**src/rtl/imm_gen_pipe_if.sv**
```systemverilog
`default_nettype none
// ============================================================================
//  Module   : imm_gen_pipe_if
//  Brief    : Handshake bundle for the immediate generator. The producer
//             side (fetch/decode) offers instructions. The consumer side
//             (execute) takes back sign-extended immediates.
//  Revision : 1.0  initial release
// ============================================================================
interface imm_gen_pipe_if #(
    parameter int N = 64
);
    // Instruction side
    logic          in_valid;
    logic          in_ready;
    logic [31:0]   in_instr;

    // Result side
    logic          out_valid;
    logic          out_ready;
    logic [N-1:0]  out_imm;
    logic [2:0]    out_fmt;
    logic          out_illegal;

    // Environment view: supplies instructions and consumes results
    modport master (
        output in_valid,
        output in_instr,
        output out_ready,
        input  in_ready,
        input  out_valid,
        input  out_imm,
        input  out_fmt,
        input  out_illegal
    );

    // Generator view
    modport slave (
        input  in_valid,
        input  in_instr,
        input  out_ready,
        output in_ready,
        output out_valid,
        output out_imm,
        output out_fmt,
        output out_illegal
    );
endinterface
`default_nettype wire

```
**src/rtl/imm_gen_pipe.sv**
```systemverilog
`default_nettype none
// ============================================================================
//  Module   : imm_gen_pipe
//  Brief    : Two-stage RV32/RV64 immediate generator. It decodes the I, S,
//             B, U and J formats from the 7-bit opcode, assembles the
//             immediate and sign-extends it to N bits. The pipeline uses
//             valid/ready flow control and has a synchronous flush.
//             S1 holds the instruction and its format code. S2 holds the
//             finished immediate.
//  Revision : 1.0  initial release
// ============================================================================
module imm_gen_pipe #(
    parameter int N = 64
) (
    input  wire logic        clk,
    input  wire logic        rst,
    input  wire logic        flush,
    imm_gen_pipe_if.slave    bus
);

    // ------------------------------------------------------------------------
    // Format codes presented on out_fmt
    // ------------------------------------------------------------------------
    localparam logic [2:0] c_fmt_i    = 3'd0;
    localparam logic [2:0] c_fmt_s    = 3'd1;
    localparam logic [2:0] c_fmt_b    = 3'd2;
    localparam logic [2:0] c_fmt_u    = 3'd3;
    localparam logic [2:0] c_fmt_j    = 3'd4;
    localparam logic [2:0] c_fmt_none = 3'd7;

    // Only RV32 and RV64 data widths are meaningful
    if (N != 32 && N != 64) begin : g_bad_n
        $error("imm_gen_pipe: N must be 32 or 64");
    end

    // ------------------------------------------------------------------------
    // Opcode to format decode. Every 7-bit opcode is compared in full, so
    // custom or reserved opcodes fall through to "none".
    // ------------------------------------------------------------------------
    function automatic logic [2:0] decode_fmt(input logic [6:0] opcode);
        logic [2:0] fmt;
        case (opcode)
            7'b0000011,              // loads
            7'b0010011,              // OP-IMM
            7'b0011011,              // OP-IMM-32
            7'b1100111,              // JALR
            7'b1110011: fmt = c_fmt_i; // SYSTEM
            7'b0100011: fmt = c_fmt_s; // stores
            7'b1100011: fmt = c_fmt_b; // branches
            7'b0110111,              // LUI
            7'b0010111: fmt = c_fmt_u; // AUIPC
            7'b1101111: fmt = c_fmt_j; // JAL
            default:    fmt = c_fmt_none;
        endcase
        return fmt;
    endfunction

    // ------------------------------------------------------------------------
    // Pipeline state. The opcode is reduced to the format code in S1, so only
    // instruction bits [31:7] need to be kept.
    // ------------------------------------------------------------------------
    logic          r_s1_valid;
    logic [31:7]   r_s1_instr;
    logic [2:0]    r_s1_fmt;

    logic          r_s2_valid;
    logic [N-1:0]  r_out_imm;
    logic [2:0]    r_out_fmt;
    logic          r_out_illegal;

    // ------------------------------------------------------------------------
    // Handshake. A stage advances when it is empty or its successor advances.
    // in_ready is combinational from out_ready, so a full pipeline accepts
    // again in the same cycle that the consumer takes a result.
    // ------------------------------------------------------------------------
    logic w_s2_adv;
    logic w_s1_adv;
    logic w_in_ready;
    logic w_in_fire;

    assign w_s2_adv   = !r_s2_valid || bus.out_ready;
    assign w_s1_adv   = !r_s1_valid || w_s2_adv;
    assign w_in_ready = w_s1_adv && !flush;
    assign w_in_fire  = bus.in_valid && w_in_ready;

    // ------------------------------------------------------------------------
    // Immediate assembly at width N. Each immediate is sign-extended from
    // instruction bit 31.
    // ------------------------------------------------------------------------
    logic          w_sign;
    logic [N-1:0]  w_imm_i;
    logic [N-1:0]  w_imm_s;
    logic [N-1:0]  w_imm_b;
    logic [N-1:0]  w_imm_u;
    logic [N-1:0]  w_imm_j;

    assign w_sign  = r_s1_instr[31];

    assign w_imm_i = {{(N-12){w_sign}}, r_s1_instr[31:20]};

    assign w_imm_s = {{(N-12){w_sign}}, r_s1_instr[31:25], r_s1_instr[11:7]};

    assign w_imm_b = {{(N-13){w_sign}}, r_s1_instr[31], r_s1_instr[7],
                      r_s1_instr[30:25], r_s1_instr[11:8], 1'b0};

    assign w_imm_j = {{(N-21){w_sign}}, r_s1_instr[31], r_s1_instr[19:12],
                      r_s1_instr[20], r_s1_instr[30:21], 1'b0};

    // At N=32 the U immediate already fills the word, so it needs no extension
    if (N == 32) begin : g_u_native
        assign w_imm_u = {r_s1_instr[31:12], 12'b0};
    end else begin : g_u_extend
        assign w_imm_u = {{(N-32){w_sign}}, r_s1_instr[31:12], 12'b0};
    end

    // Select the immediate for the S1 format code. Illegal opcodes give zero.
    logic [N-1:0] w_imm_sel;

    always_comb begin
        w_imm_sel = '0;
        case (r_s1_fmt)
            c_fmt_i: w_imm_sel = w_imm_i;
            c_fmt_s: w_imm_sel = w_imm_s;
            c_fmt_b: w_imm_sel = w_imm_b;
            c_fmt_u: w_imm_sel = w_imm_u;
            c_fmt_j: w_imm_sel = w_imm_j;
            default: w_imm_sel = '0;
        endcase
    end

    // S1: capture the instruction and its format whenever the stage advances.
    // Flush clears only the valid bit.
    always_ff @(posedge clk) begin
        if (rst) begin
            r_s1_valid <= 1'b0;
            r_s1_instr <= '0;
            r_s1_fmt   <= c_fmt_i;
        end else begin
            if (w_s1_adv) begin
                r_s1_instr <= bus.in_instr[31:7];
                r_s1_fmt   <= decode_fmt(bus.in_instr[6:0]);
                r_s1_valid <= w_in_fire;
            end
            if (flush) begin
                r_s1_valid <= 1'b0;
            end
        end
    end

    // S2: register the finished result. It holds while the consumer stalls.
    always_ff @(posedge clk) begin
        if (rst) begin
            r_s2_valid    <= 1'b0;
            r_out_imm     <= '0;
            r_out_fmt     <= c_fmt_i;
            r_out_illegal <= 1'b0;
        end else begin
            if (w_s2_adv) begin
                r_out_imm     <= w_imm_sel;
                r_out_fmt     <= r_s1_fmt;
                r_out_illegal <= (r_s1_fmt == c_fmt_none);
                r_s2_valid    <= r_s1_valid;
            end
            if (flush) begin
                r_s2_valid <= 1'b0;
            end
        end
    end

    // ------------------------------------------------------------------------
    // Outputs
    // ------------------------------------------------------------------------
    assign bus.in_ready    = w_in_ready;
    assign bus.out_valid   = r_s2_valid;
    assign bus.out_imm     = r_out_imm;
    assign bus.out_fmt     = r_out_fmt;
    assign bus.out_illegal = r_out_illegal;

endmodule
`default_nettype wire

```
**src/flat_wrapper.sv**
```systemverilog
// flat-port wrapper written by rule: the top's interface ports become plain ports
module imm_gen_pipe_flat 
#(
    parameter int N = 64
)
  (clk, rst, flush, bus_in_valid, bus_in_instr, bus_out_ready, bus_in_ready, bus_out_valid, bus_out_imm, bus_out_fmt, bus_out_illegal);
  imm_gen_pipe_if #(.N(N)) bus_i ();
  input  wire logic clk;
  input  wire logic rst;
  input  wire logic flush;
  input wire logic [$bits(bus_i.in_valid)-1:0] bus_in_valid;
  input wire logic [$bits(bus_i.in_instr)-1:0] bus_in_instr;
  input wire logic [$bits(bus_i.out_ready)-1:0] bus_out_ready;
  output wire logic [$bits(bus_i.in_ready)-1:0] bus_in_ready;
  output wire logic [$bits(bus_i.out_valid)-1:0] bus_out_valid;
  output wire logic [$bits(bus_i.out_imm)-1:0] bus_out_imm;
  output wire logic [$bits(bus_i.out_fmt)-1:0] bus_out_fmt;
  output wire logic [$bits(bus_i.out_illegal)-1:0] bus_out_illegal;
  assign bus_i.in_valid = bus_in_valid;
  assign bus_i.in_instr = bus_in_instr;
  assign bus_i.out_ready = bus_out_ready;
  assign bus_in_ready = bus_i.in_ready;
  assign bus_out_valid = bus_i.out_valid;
  assign bus_out_imm = bus_i.out_imm;
  assign bus_out_fmt = bus_i.out_fmt;
  assign bus_out_illegal = bus_i.out_illegal;
  imm_gen_pipe #(.N(N)) u_core (.clk(clk), .rst(rst), .flush(flush), .bus(bus_i));
endmodule
```
**config.mk**
```make
export PLATFORM = ihp-sg13g2
export DESIGN_NAME = imm_gen_pipe_flat
export DESIGN_NICKNAME = d
export VERILOG_FILES = /design/src/rtl/imm_gen_pipe_if.sv /design/src/rtl/imm_gen_pipe.sv /design/src/flat_wrapper.sv
export SDC_FILE = /design/constraint.sdc
export NUM_CORES = 1
export LEC_CHECK = 0
export BUFFER_PORTS_ARGS = -buffer_cell sg13g2_buf_2
export CAP_MARGIN = 10
export CORE_UTILIZATION = 35
export CTS_CLUSTER_SIZE = 5
export DETAILED_ROUTE_END_ITERATION = 16
export PLACE_DENSITY = 0.57
export SETUP_SLACK_MARGIN = 0.1
export SKIP_CTS_REPAIR_TIMING = 1
export SLEW_MARGIN = 40
export SYNTH_ARGS = -nofsm -noshare
export SYNTH_HDL_FRONTEND = slang
export SYNTH_SLANG_ARGS = --single-unit
```
**constraint.sdc**
```tcl
create_clock -name clk -period 1.6 [get_ports clk]
set_clock_uncertainty 0.05 [all_clocks]
set_input_delay 0.32 -clock clk [delete_from_list [all_inputs] [get_ports clk]]
set_output_delay 0.32 -clock clk [all_outputs]
set_load 0.01 [all_outputs]
```
==> metrics, run 1 <==
status complete, but fails checks; failing checks max-fanout violations; FP Rows 33; final hold vios 0; CTS Buf Count 17; Power Total approximately 3.9 mW; via count 2,778; layout cell share with drive strength beyond 1 0.244; Core ar. 16,100 um^2; fmax just over 700 MHz; maxcap violations 0; initial antenna violation count 0; top post-synthesis cells by area dfrbpq_1 55%, a21oi_1 7.8%, nand2_1 7.6%; Layout Nets 562; max-slew violation count 0; crit start category flip-flop; later-pin clock latency in the skew report ~0.33 ns; Setup Crit Path Kind reg -> out; max-fanout violation count 1; period utilization 0.861; CTS tree built; Leak 573 nW; synth unique cells 30; clock sink count 66; setup violators final 0; vias per inst 5.17; syn_area_per_cell about 17 um^2; DRT Pass-1 Iters 4; die area 27,200 um^2; Post-Synthesis Cells 355; yosys warns 1; initial drt markers 122; first-pass GRT wire length around 19,000 um; Power Dens Cells 517 nW/um^2; Die Width 165 um; Final HPWL DP 10,200 um; worst path required time 1.23 ns; Synth top area share 0.548; unrepaired setup endpoints after global routing false; CTS H-tree lvls 4; PortBufs 106; WL per Instance 23.7 um; vias in the first global route between 2,000 and 3,000; Seq/Total Area, Yosys 0.548; overall global routing resource usage 0.0640; largest net degree at the start of global routing 17; Least-Margin Pin Slew 0.382 ns; io pins 107; flops & latches, synth 66; Area Growth Syn to Fin 26.8%; Clock Tree Root buf_4; Initial Util 0.366; Hold Crit Class in -> reg; commonest register cell after synthesis dfrbpq_1; clock buffer depth 2; final setup TNS 0 ns; DRC errors left 0; Final min period roughly 1.4 ns; Max-slew headroom 0.848; Die Y 165 um; arrival time of the worst setup path 1.01 ns; count leader, synth dfrbpq_1; Critical Path End Type primary output; GPL Wtd Cong 0.497; top post-synthesis cells by count 66 x dfrbpq_1, 62 x nand2_1, 51 x a21oi_1, 43 x buf_1, 27 x nor2_1; Max VDD drop 5760 uV; total gr overflow 0; FILL cells 988; Synth area leader dfrbpq_1; Antenna Nets Post-Route 0; Worst-path clk slew about 0.030 ns; mapped cell area 5900 um^2; critical path peak fanout 6; # diodes 0; Total Routed Length ~13,000 um; tapcell count 0
## cells in the final DEF (no fill, tap or decap), drive strengths merged
master,n
nand3,3
nand2,63
or2,1
nand2b,4
a21o,2
and3,1
inv,19
a22oi,18
dfrbpq,66
a221oi,7
nand3b,2
buf,162
nor3,20
a21oi,52
o21ai,9
tiehi,66
and2,3
nor2b,6
mux2,5
nor2,28
## sequential cells by signal, indices dropped and copies added (netlist names)
register                cells
u_core.r_s1_valid           1
u_core.r_s1_fmt             3
u_core.r_s1_instr          25
u_core.bus.out_imm         32
u_core.bus.out_illegal      1
u_core.bus.out_valid        1
u_core.bus.out_fmt          3
## worst paths after layout
check / end / slack, ns / depth (start not counted) / start
max reg2reg: u_core.bus.out_imm[28]$_SDFFE_PP0P_ / 0.29 / 6 / u_core.r_s1_fmt[0]$_SDFFE_PP0P_
min reg2reg: u_core.bus.out_fmt[0]$_SDFFE_PP0P_ / 0.25 / 2 / u_core.bus.out_fmt[0]$_SDFFE_PP0P_
min: u_core.r_s1_valid$_SDFFE_PP0P_ / 0.08 / 2 / flush
max: bus_in_ready / 0.22 / 4 / u_core.bus.out_valid$_SDFFE_PP0P_
## cell type report
class | count | area (um^2) | share of cell area
Timing Repair Buffer | 145 | 1250 | 0.167
Clock buffer | 17 | 392 | 0.0524
Multi-Input combinational cell | 224 | 2020 | 0.271
Sequential cell | 66 | 3230 | 0.432
Tie cell | 66 | 479 | 0.0640
Inverter | 5 | 29.0 | 0.00388
Clock inverter | 14 | 76.2 | 0.0102
## critical path, cell delays in order, from the launching register on
cell and delay, ns:
dfrbpq_1 0.21, nor2b_2 0.19, and2_1 0.14, nor2_1 0.05, buf_2 0.09
## metrics by stage
step           setup slack (ns)  std cells  area, um^2  hold slack, ns  utilization
6_report                  0.222        537        7480          0.0772        0.465
2_1_floorplan             0.475        420        6370           0.224            -
3_5_place_dp              0.292        506        7010           0.238        0.436
4_1_cts                   0.197        537        7480          0.0636        0.465
3_3_place_gp              0.324        506        7010           0.234        0.436
5_1_grt                   0.116        537        7480          0.0489        0.465
## logic make-up (layout without fill, tap and decap cells)
logic type / Yosys count / after routing / share of synthesized area
other: 1 / 66 / 0.00123
buffers and inverters: 64 / 181 / 0.108
AO/OA/AOI/OAI: 88 / 88 / 0.149
AND/OR/NAND/NOR: 131 / 131 / 0.178
multiplexers: 5 / 5 / 0.0154
flip-flops: 66 / 66 / 0.548
## routing by layer
layer,global-route usage,wire length (um),up-vias
Metal2,0.154,6690,1241
Metal1,-,-,1516
Metal5,0,0,-
Metal4,0,84,0
Metal3,0.107,5970,21
## power breakdown
| group | internal (mW) | switching (mW) |
|---|---|---|
| clock network | 0.779 | 0.484 |
| logic | 0.110 | 0.147 |
| registers | 2.31 | 0.0350 |
Note: power is estimated with default switching activity, not from simulation.
==> run 2: changes to the inputs <==
- CORE_UTILIZATION: 35 -> 55
- PLACE_DENSITY: 0.57 -> 0.84
==> run 2 against run 1 <==
  * The run still ends with max-fanout violations unresolved
  * First-iteration DRC count rose by 54%
  * Global-route usage rose by 2.4 points
  * Sequential power barely moved
  * Core utilization rose by 25 points
==> metrics, run 2 (synthesized netlist as in run 1, its figures left out) <==
placed cell area 7000 um^2 (-0.18%); Critical Path End Type primary output; arrival time of the worst setup path 1.04 ns (+0.03 ns); Least-Margin Pin Slew 0.431 ns (+0.0488 ns); via count 2,865 (+3.1%); post-place setup slack 0.283 ns (-0.00824 ns); max-fanout violation count 1 (unchanged); worst path required time 1.23 ns (about the same); WHS Path Cells 2 (unchanged); Worst-path clk slew 0.03 ns (about the same); Die Y 139 um (-16%); DRT Pass-1 Iters 4 (unchanged); vias per inst 5.37 (+3.7%); Core ar. 10,500 um^2 (-35%); GPL Wtd Cong 0.566 (+14%); final worst slack 0.191 ns (-0.0309 ns); tapcell count 0 (unchanged); FP Rows 27 (-18%); Power Dens Cells 516 nW/um^2 (-0.14%); WL per Instance 22.8 um (-4.1%); period utilization 0.881 (+0.0193); Area Growth Syn to Fin 26.8% (about the same); reg2reg setup slack 0.25 ns (-0.04 ns); Crit path top cell by count buf_2; setup violators final 0 (unchanged); Post-Layout Inst Area 7480 um^2 (about the same); FF-to-FF path depth 5 (-1); initial drt markers 188 (+54%); unrepaired setup endpoints after global routing false; total gr overflow 0 (unchanged); Hold Crit Class in -> reg; crit start category flip-flop; slowest CP cell dfrbpq_1; maxcap violations 0 (unchanged); Inst Count DP 503 (-0.59%); status complete, but fails checks; failing checks max-fanout violations; Power Total 3.86 mW (-0.16%); Total Routed Length 12,200 um (-4.6%); Clock Tree Root buf_4; Final Util 0.710 (+0.246); clock sink count 66 (unchanged); overall global routing resource usage 0.0879 (+0.0238); Initial Util 0.560 (+0.194); fmax 710 MHz (-2.2%); leading cell type in the layout, fill and taps excluded buf_2; CTS Buf Count 17 (unchanged); CTS tree built; Max VDD drop 18,100 uV (+220%); Leak 237 nW (-59%); crit path cell chain buf_4 > buf_2 > buf_2 > buf_2; Critical Path Max Stage Delay 0.24 ns (+0.03 ns); layout cell share with drive strength beyond 1 0.255 (+0.0107); die area 19,200 um^2 (-29%); critical path peak fanout 8 (+2); largest net degree at the start of global routing 17 (unchanged); Final min period 1.41 ns (+0.0309 ns); clock buffer depth 2 (unchanged); fin cells 534 (-0.56%); Antenna Nets Post-Route 0 (unchanged); final hold vios 0 (unchanged); first-pass GRT wire length 18,600 um (-2.8%); final setup TNS 0 ns (unchanged); CTS H-tree lvls 4 (unchanged); # diodes 0 (unchanged); later-pin clock latency in the skew report 0.33 ns (about the same); most frequent cells in the layout 111 x buf_2, 66 x dfrbpq_1, 66 x tiehi, 62 x nand2_1, 51 x a21oi_1; max reg flops 32 (unchanged); vias in the first global route 2,885 (-0.28%); max-slew violation count 0 (unchanged); worst hold margin 0.0777 ns (+0.000516 ns); Final HPWL DP 9700 um (-5.2%); Layout Nets 559 (-0.53%); Setup Crit Path Kind reg -> out; Max-slew headroom 0.828 (-0.0195); PortBufs 106 (unchanged); initial antenna violation count 0 (unchanged); io pins 107 (unchanged); DRC errors left 0 (unchanged); Die Width 139 um (-16%)
run 2: where the power goes:
group / internal (mW) / switching, mW
combinational: 0.111 / 0.145
clock: 0.779 / 0.477
sequential: 2.31 / 0.0360
total: 3.20 / 0.658
run 2: final cells by class:
| class | count | area (um^2) |
|---|---|---|
| flip-flops and latches | 66 | 3230 |
| repair buffers | 142 | 1250 |
| inverters | 5 | 29.0 |
| clock buffers | 17 | 392 |
| clock inverters | 14 | 76.2 |
| tie cells | 66 | 479 |
| fillers | 498 | 3050 |
| multi-input cells | 224 | 2020 |
run 2: path summary, 6_finish.rpt:
| check | startpoint | endpoint |
|---|---|---|
| worst max register to register | u_core.r_s1_fmt[0]$_SDFFE_PP0P_ | u_core.bus.out_imm[13]$_SDFFE_PP0P_ |
| worst min-delay path | flush | u_core.bus.out_valid$_SDFFE_PP0P_ |
| worst max-delay path | u_core.bus.out_imm[62]$_SDFFE_PP0P_ | bus_out_imm[56] |
| worst min register to register | u_core.bus.out_fmt[0]$_SDFFE_PP0P_ | u_core.bus.out_fmt[0]$_SDFFE_PP0P_ |
run 2: worst max-delay path, delay by kind of cell (launching register included):
family | cells | cell delay (ns)
flip-flops | 1 | 0.24
buffers and inverters | 4 | 0.47
run 2: layer usage:
metal	GRT usage	vias to the layer above	wire length, um
Metal2	0.231	1253	6460
Metal4	0	11	515
Metal5	0	-	54
Metal1	-	1506	-
Metal3	0.133	95	5120
==> run 3: changes to the inputs <==
- HOLD_SLACK_MARGIN: default -> 0.03
- clock period: 1.6 -> 1.7 ns (I/O delays scaled with it)
==> run 3 against run 2 <==
  * The flow still finishes with violations (max-fanout violations)
  * Critical path depth did not move
  * Non-clock buffer count shrank 2
  * Sequential share of layout area rose by 0.17 points
  * Die area stayed put
  * Routed wire length about the same
  * Clock power down 6%
  * Flip-flop and latch count stayed put
  * Largest cell class unchanged
  * Sequential power shrank 6%
==> metrics, run 3 (synthesized netlist as in run 1, its figures left out) <==
status complete, but fails checks; failing checks max-fanout violations; PortBufs 106 (unchanged); Area Growth Syn to Fin 26.3%; Seq. cell area 3230 um^2 (unchanged); max-slew violation count 0 (unchanged); Power Dens Cells 487 nW/um^2 (-5.7%); Setup Crit Path Kind reg -> out; Die Width 139 um (unchanged); Crit path top cell by count buf_2; later-pin clock latency in the skew report 0.33 ns (about the same); clock sink count 66 (unchanged); Max-slew headroom 0.848 (+0.0198); GPL Wtd Cong 0.569 (+0.48%); via count 2,823 (-1.5%); Critical Path Max Stage Delay 0.23 ns (about the same); critical path peak fanout 8 (unchanged); slowest CP cell dfrbpq_1; Least-Margin Pin Slew 0.381 ns (-0.0498 ns); most frequent cells in the layout 111 x buf_2, 66 x dfrbpq_1, 66 x tiehi, 62 x nand2_1, 51 x a21oi_1; arrival time of the worst setup path 1.10 ns (+0.06 ns); fmax 673 MHz; vias per inst 5.31 (-1.1%); Hold Crit Class in -> reg; crit path cell chain buf_2 > buf_1 > buf_2 > buf_2; period utilization 0.874; vias in the first global route 2,945 (+2.1%); Post-Layout Inst Area 7450 um^2 (-0.39%); initial drt markers 134 (-29%); Layout Nets 557 (-0.36%); Die Y 139 um (unchanged); initial antenna violation count 0 (unchanged); max reg flops 32 (unchanged); reg2reg setup slack 0.34 ns (+0.09 ns); FILL cells 499 (+0.20%); Final min period 1.49 ns; Clock Tree Root buf_4; Max VDD drop 3660 uV (-80%); CTS H-tree lvls 4 (unchanged); Total Routed Length 12,200 um (about the same); CTS tree built; Antenna Nets Post-Route 0 (unchanged); FP Rows 27 (unchanged); layout cell share with drive strength beyond 1 0.252 (-0.00280); DRC errors left 0 (unchanged); Core ar. 10,500 um^2 (unchanged); DRT Pass-1 Iters 4 (unchanged); worst path required time 1.31 ns (+0.08 ns); die area 19,200 um^2 (unchanged); max-fanout violation count 1 (unchanged); maxcap violations 0 (unchanged); final setup TNS 0 ns (unchanged); final hold vios 0 (unchanged); Leak 239 nW (+0.85%); Critical Path End Type primary output; io pins 107 (unchanged); leading cell type in the layout, fill and taps excluded buf_2; overall global routing resource usage 0.0888 (+0.000943); area of the multi-input gates 2020 um^2 (unchanged); clock buffer depth 2 (unchanged); placed cell area 6980 um^2 (-0.31%); unrepaired setup endpoints after global routing false; total gr overflow 0 (unchanged); setup violators final 0 (unchanged); Initial Util 0.560 (unchanged); WL per Instance 22.8 um (+0.37%); CTS Buf Count 17 (unchanged); first-pass GRT wire length 19,000 um (+2.2%); largest net degree at the start of global routing 17 (unchanged); tapcell count 0 (unchanged); crit start category flip-flop; Final HPWL DP 9740 um (+0.36%); Worst-path clk slew 0.03 ns (about the same); # diodes 0 (unchanged)
run 3: final timing paths:
check                                       from                             endpoint  depth (start not counted)
min reg2reg  u_core.bus.out_illegal$_SDFFE_PP0P_  u_core.bus.out_illegal$_SDFFE_PP0P_                          2
min                                        flush    u_core.bus.out_valid$_SDFFE_PP0P_                          2
max          u_core.bus.out_imm[62]$_SDFFE_PP0P_                      bus_out_imm[39]                          4
max reg2reg      u_core.r_s1_fmt[0]$_SDFFE_PP0P_  u_core.bus.out_imm[21]$_SDFFE_PP0P_                          6
run 3: layer usage:
metal	part of all wire	track usage	wire length, um
Metal5	0	0	0
Metal4	0.037	0.000972	452
Metal3	0.42	0.137	5160
Metal2	0.54	0.228	6540
run 3: worst max-delay path, delay by kind of cell, from the launching register on:
kind,cells,cell delay [ns]
buffers and inverters,4,0.53
flip-flops,1,0.23
run 3: final cells by class:
type / instances / share of cell area
timing repair buffer: 140 / 0.163
sequential: 66 / 0.434
clock buffer: 17 / 0.0526
tie: 66 / 0.0643
multi-input combinational: 224 / 0.272
clock inverter: 14 / 0.0102
inverter: 5 / 0.00390
run 3: report_power, final:
group | internal [mW] | total (mW) | switching, mW
logic | 0.103 | 0.238 | 0.135
registers | 2.18 | 2.21 | 0.0352
clock network | 0.733 | 1.18 | 0.443
run 3: through the flow:
stage	utilization	power (mW)	instances	hold slack (ns)	setup WS (ns)
2_1_floorplan	-	2.37	420	0.224	0.535
3_3_place_gp	0.663	2.46	501	0.236	0.349
3_5_place_dp	0.663	2.47	501	0.246	0.283
4_1_cts	0.707	3.64	532	0.0844	0.124
5_1_grt	0.707	3.74	532	0.0607	0.118
6_report	0.707	3.63	532	0.0960	0.214
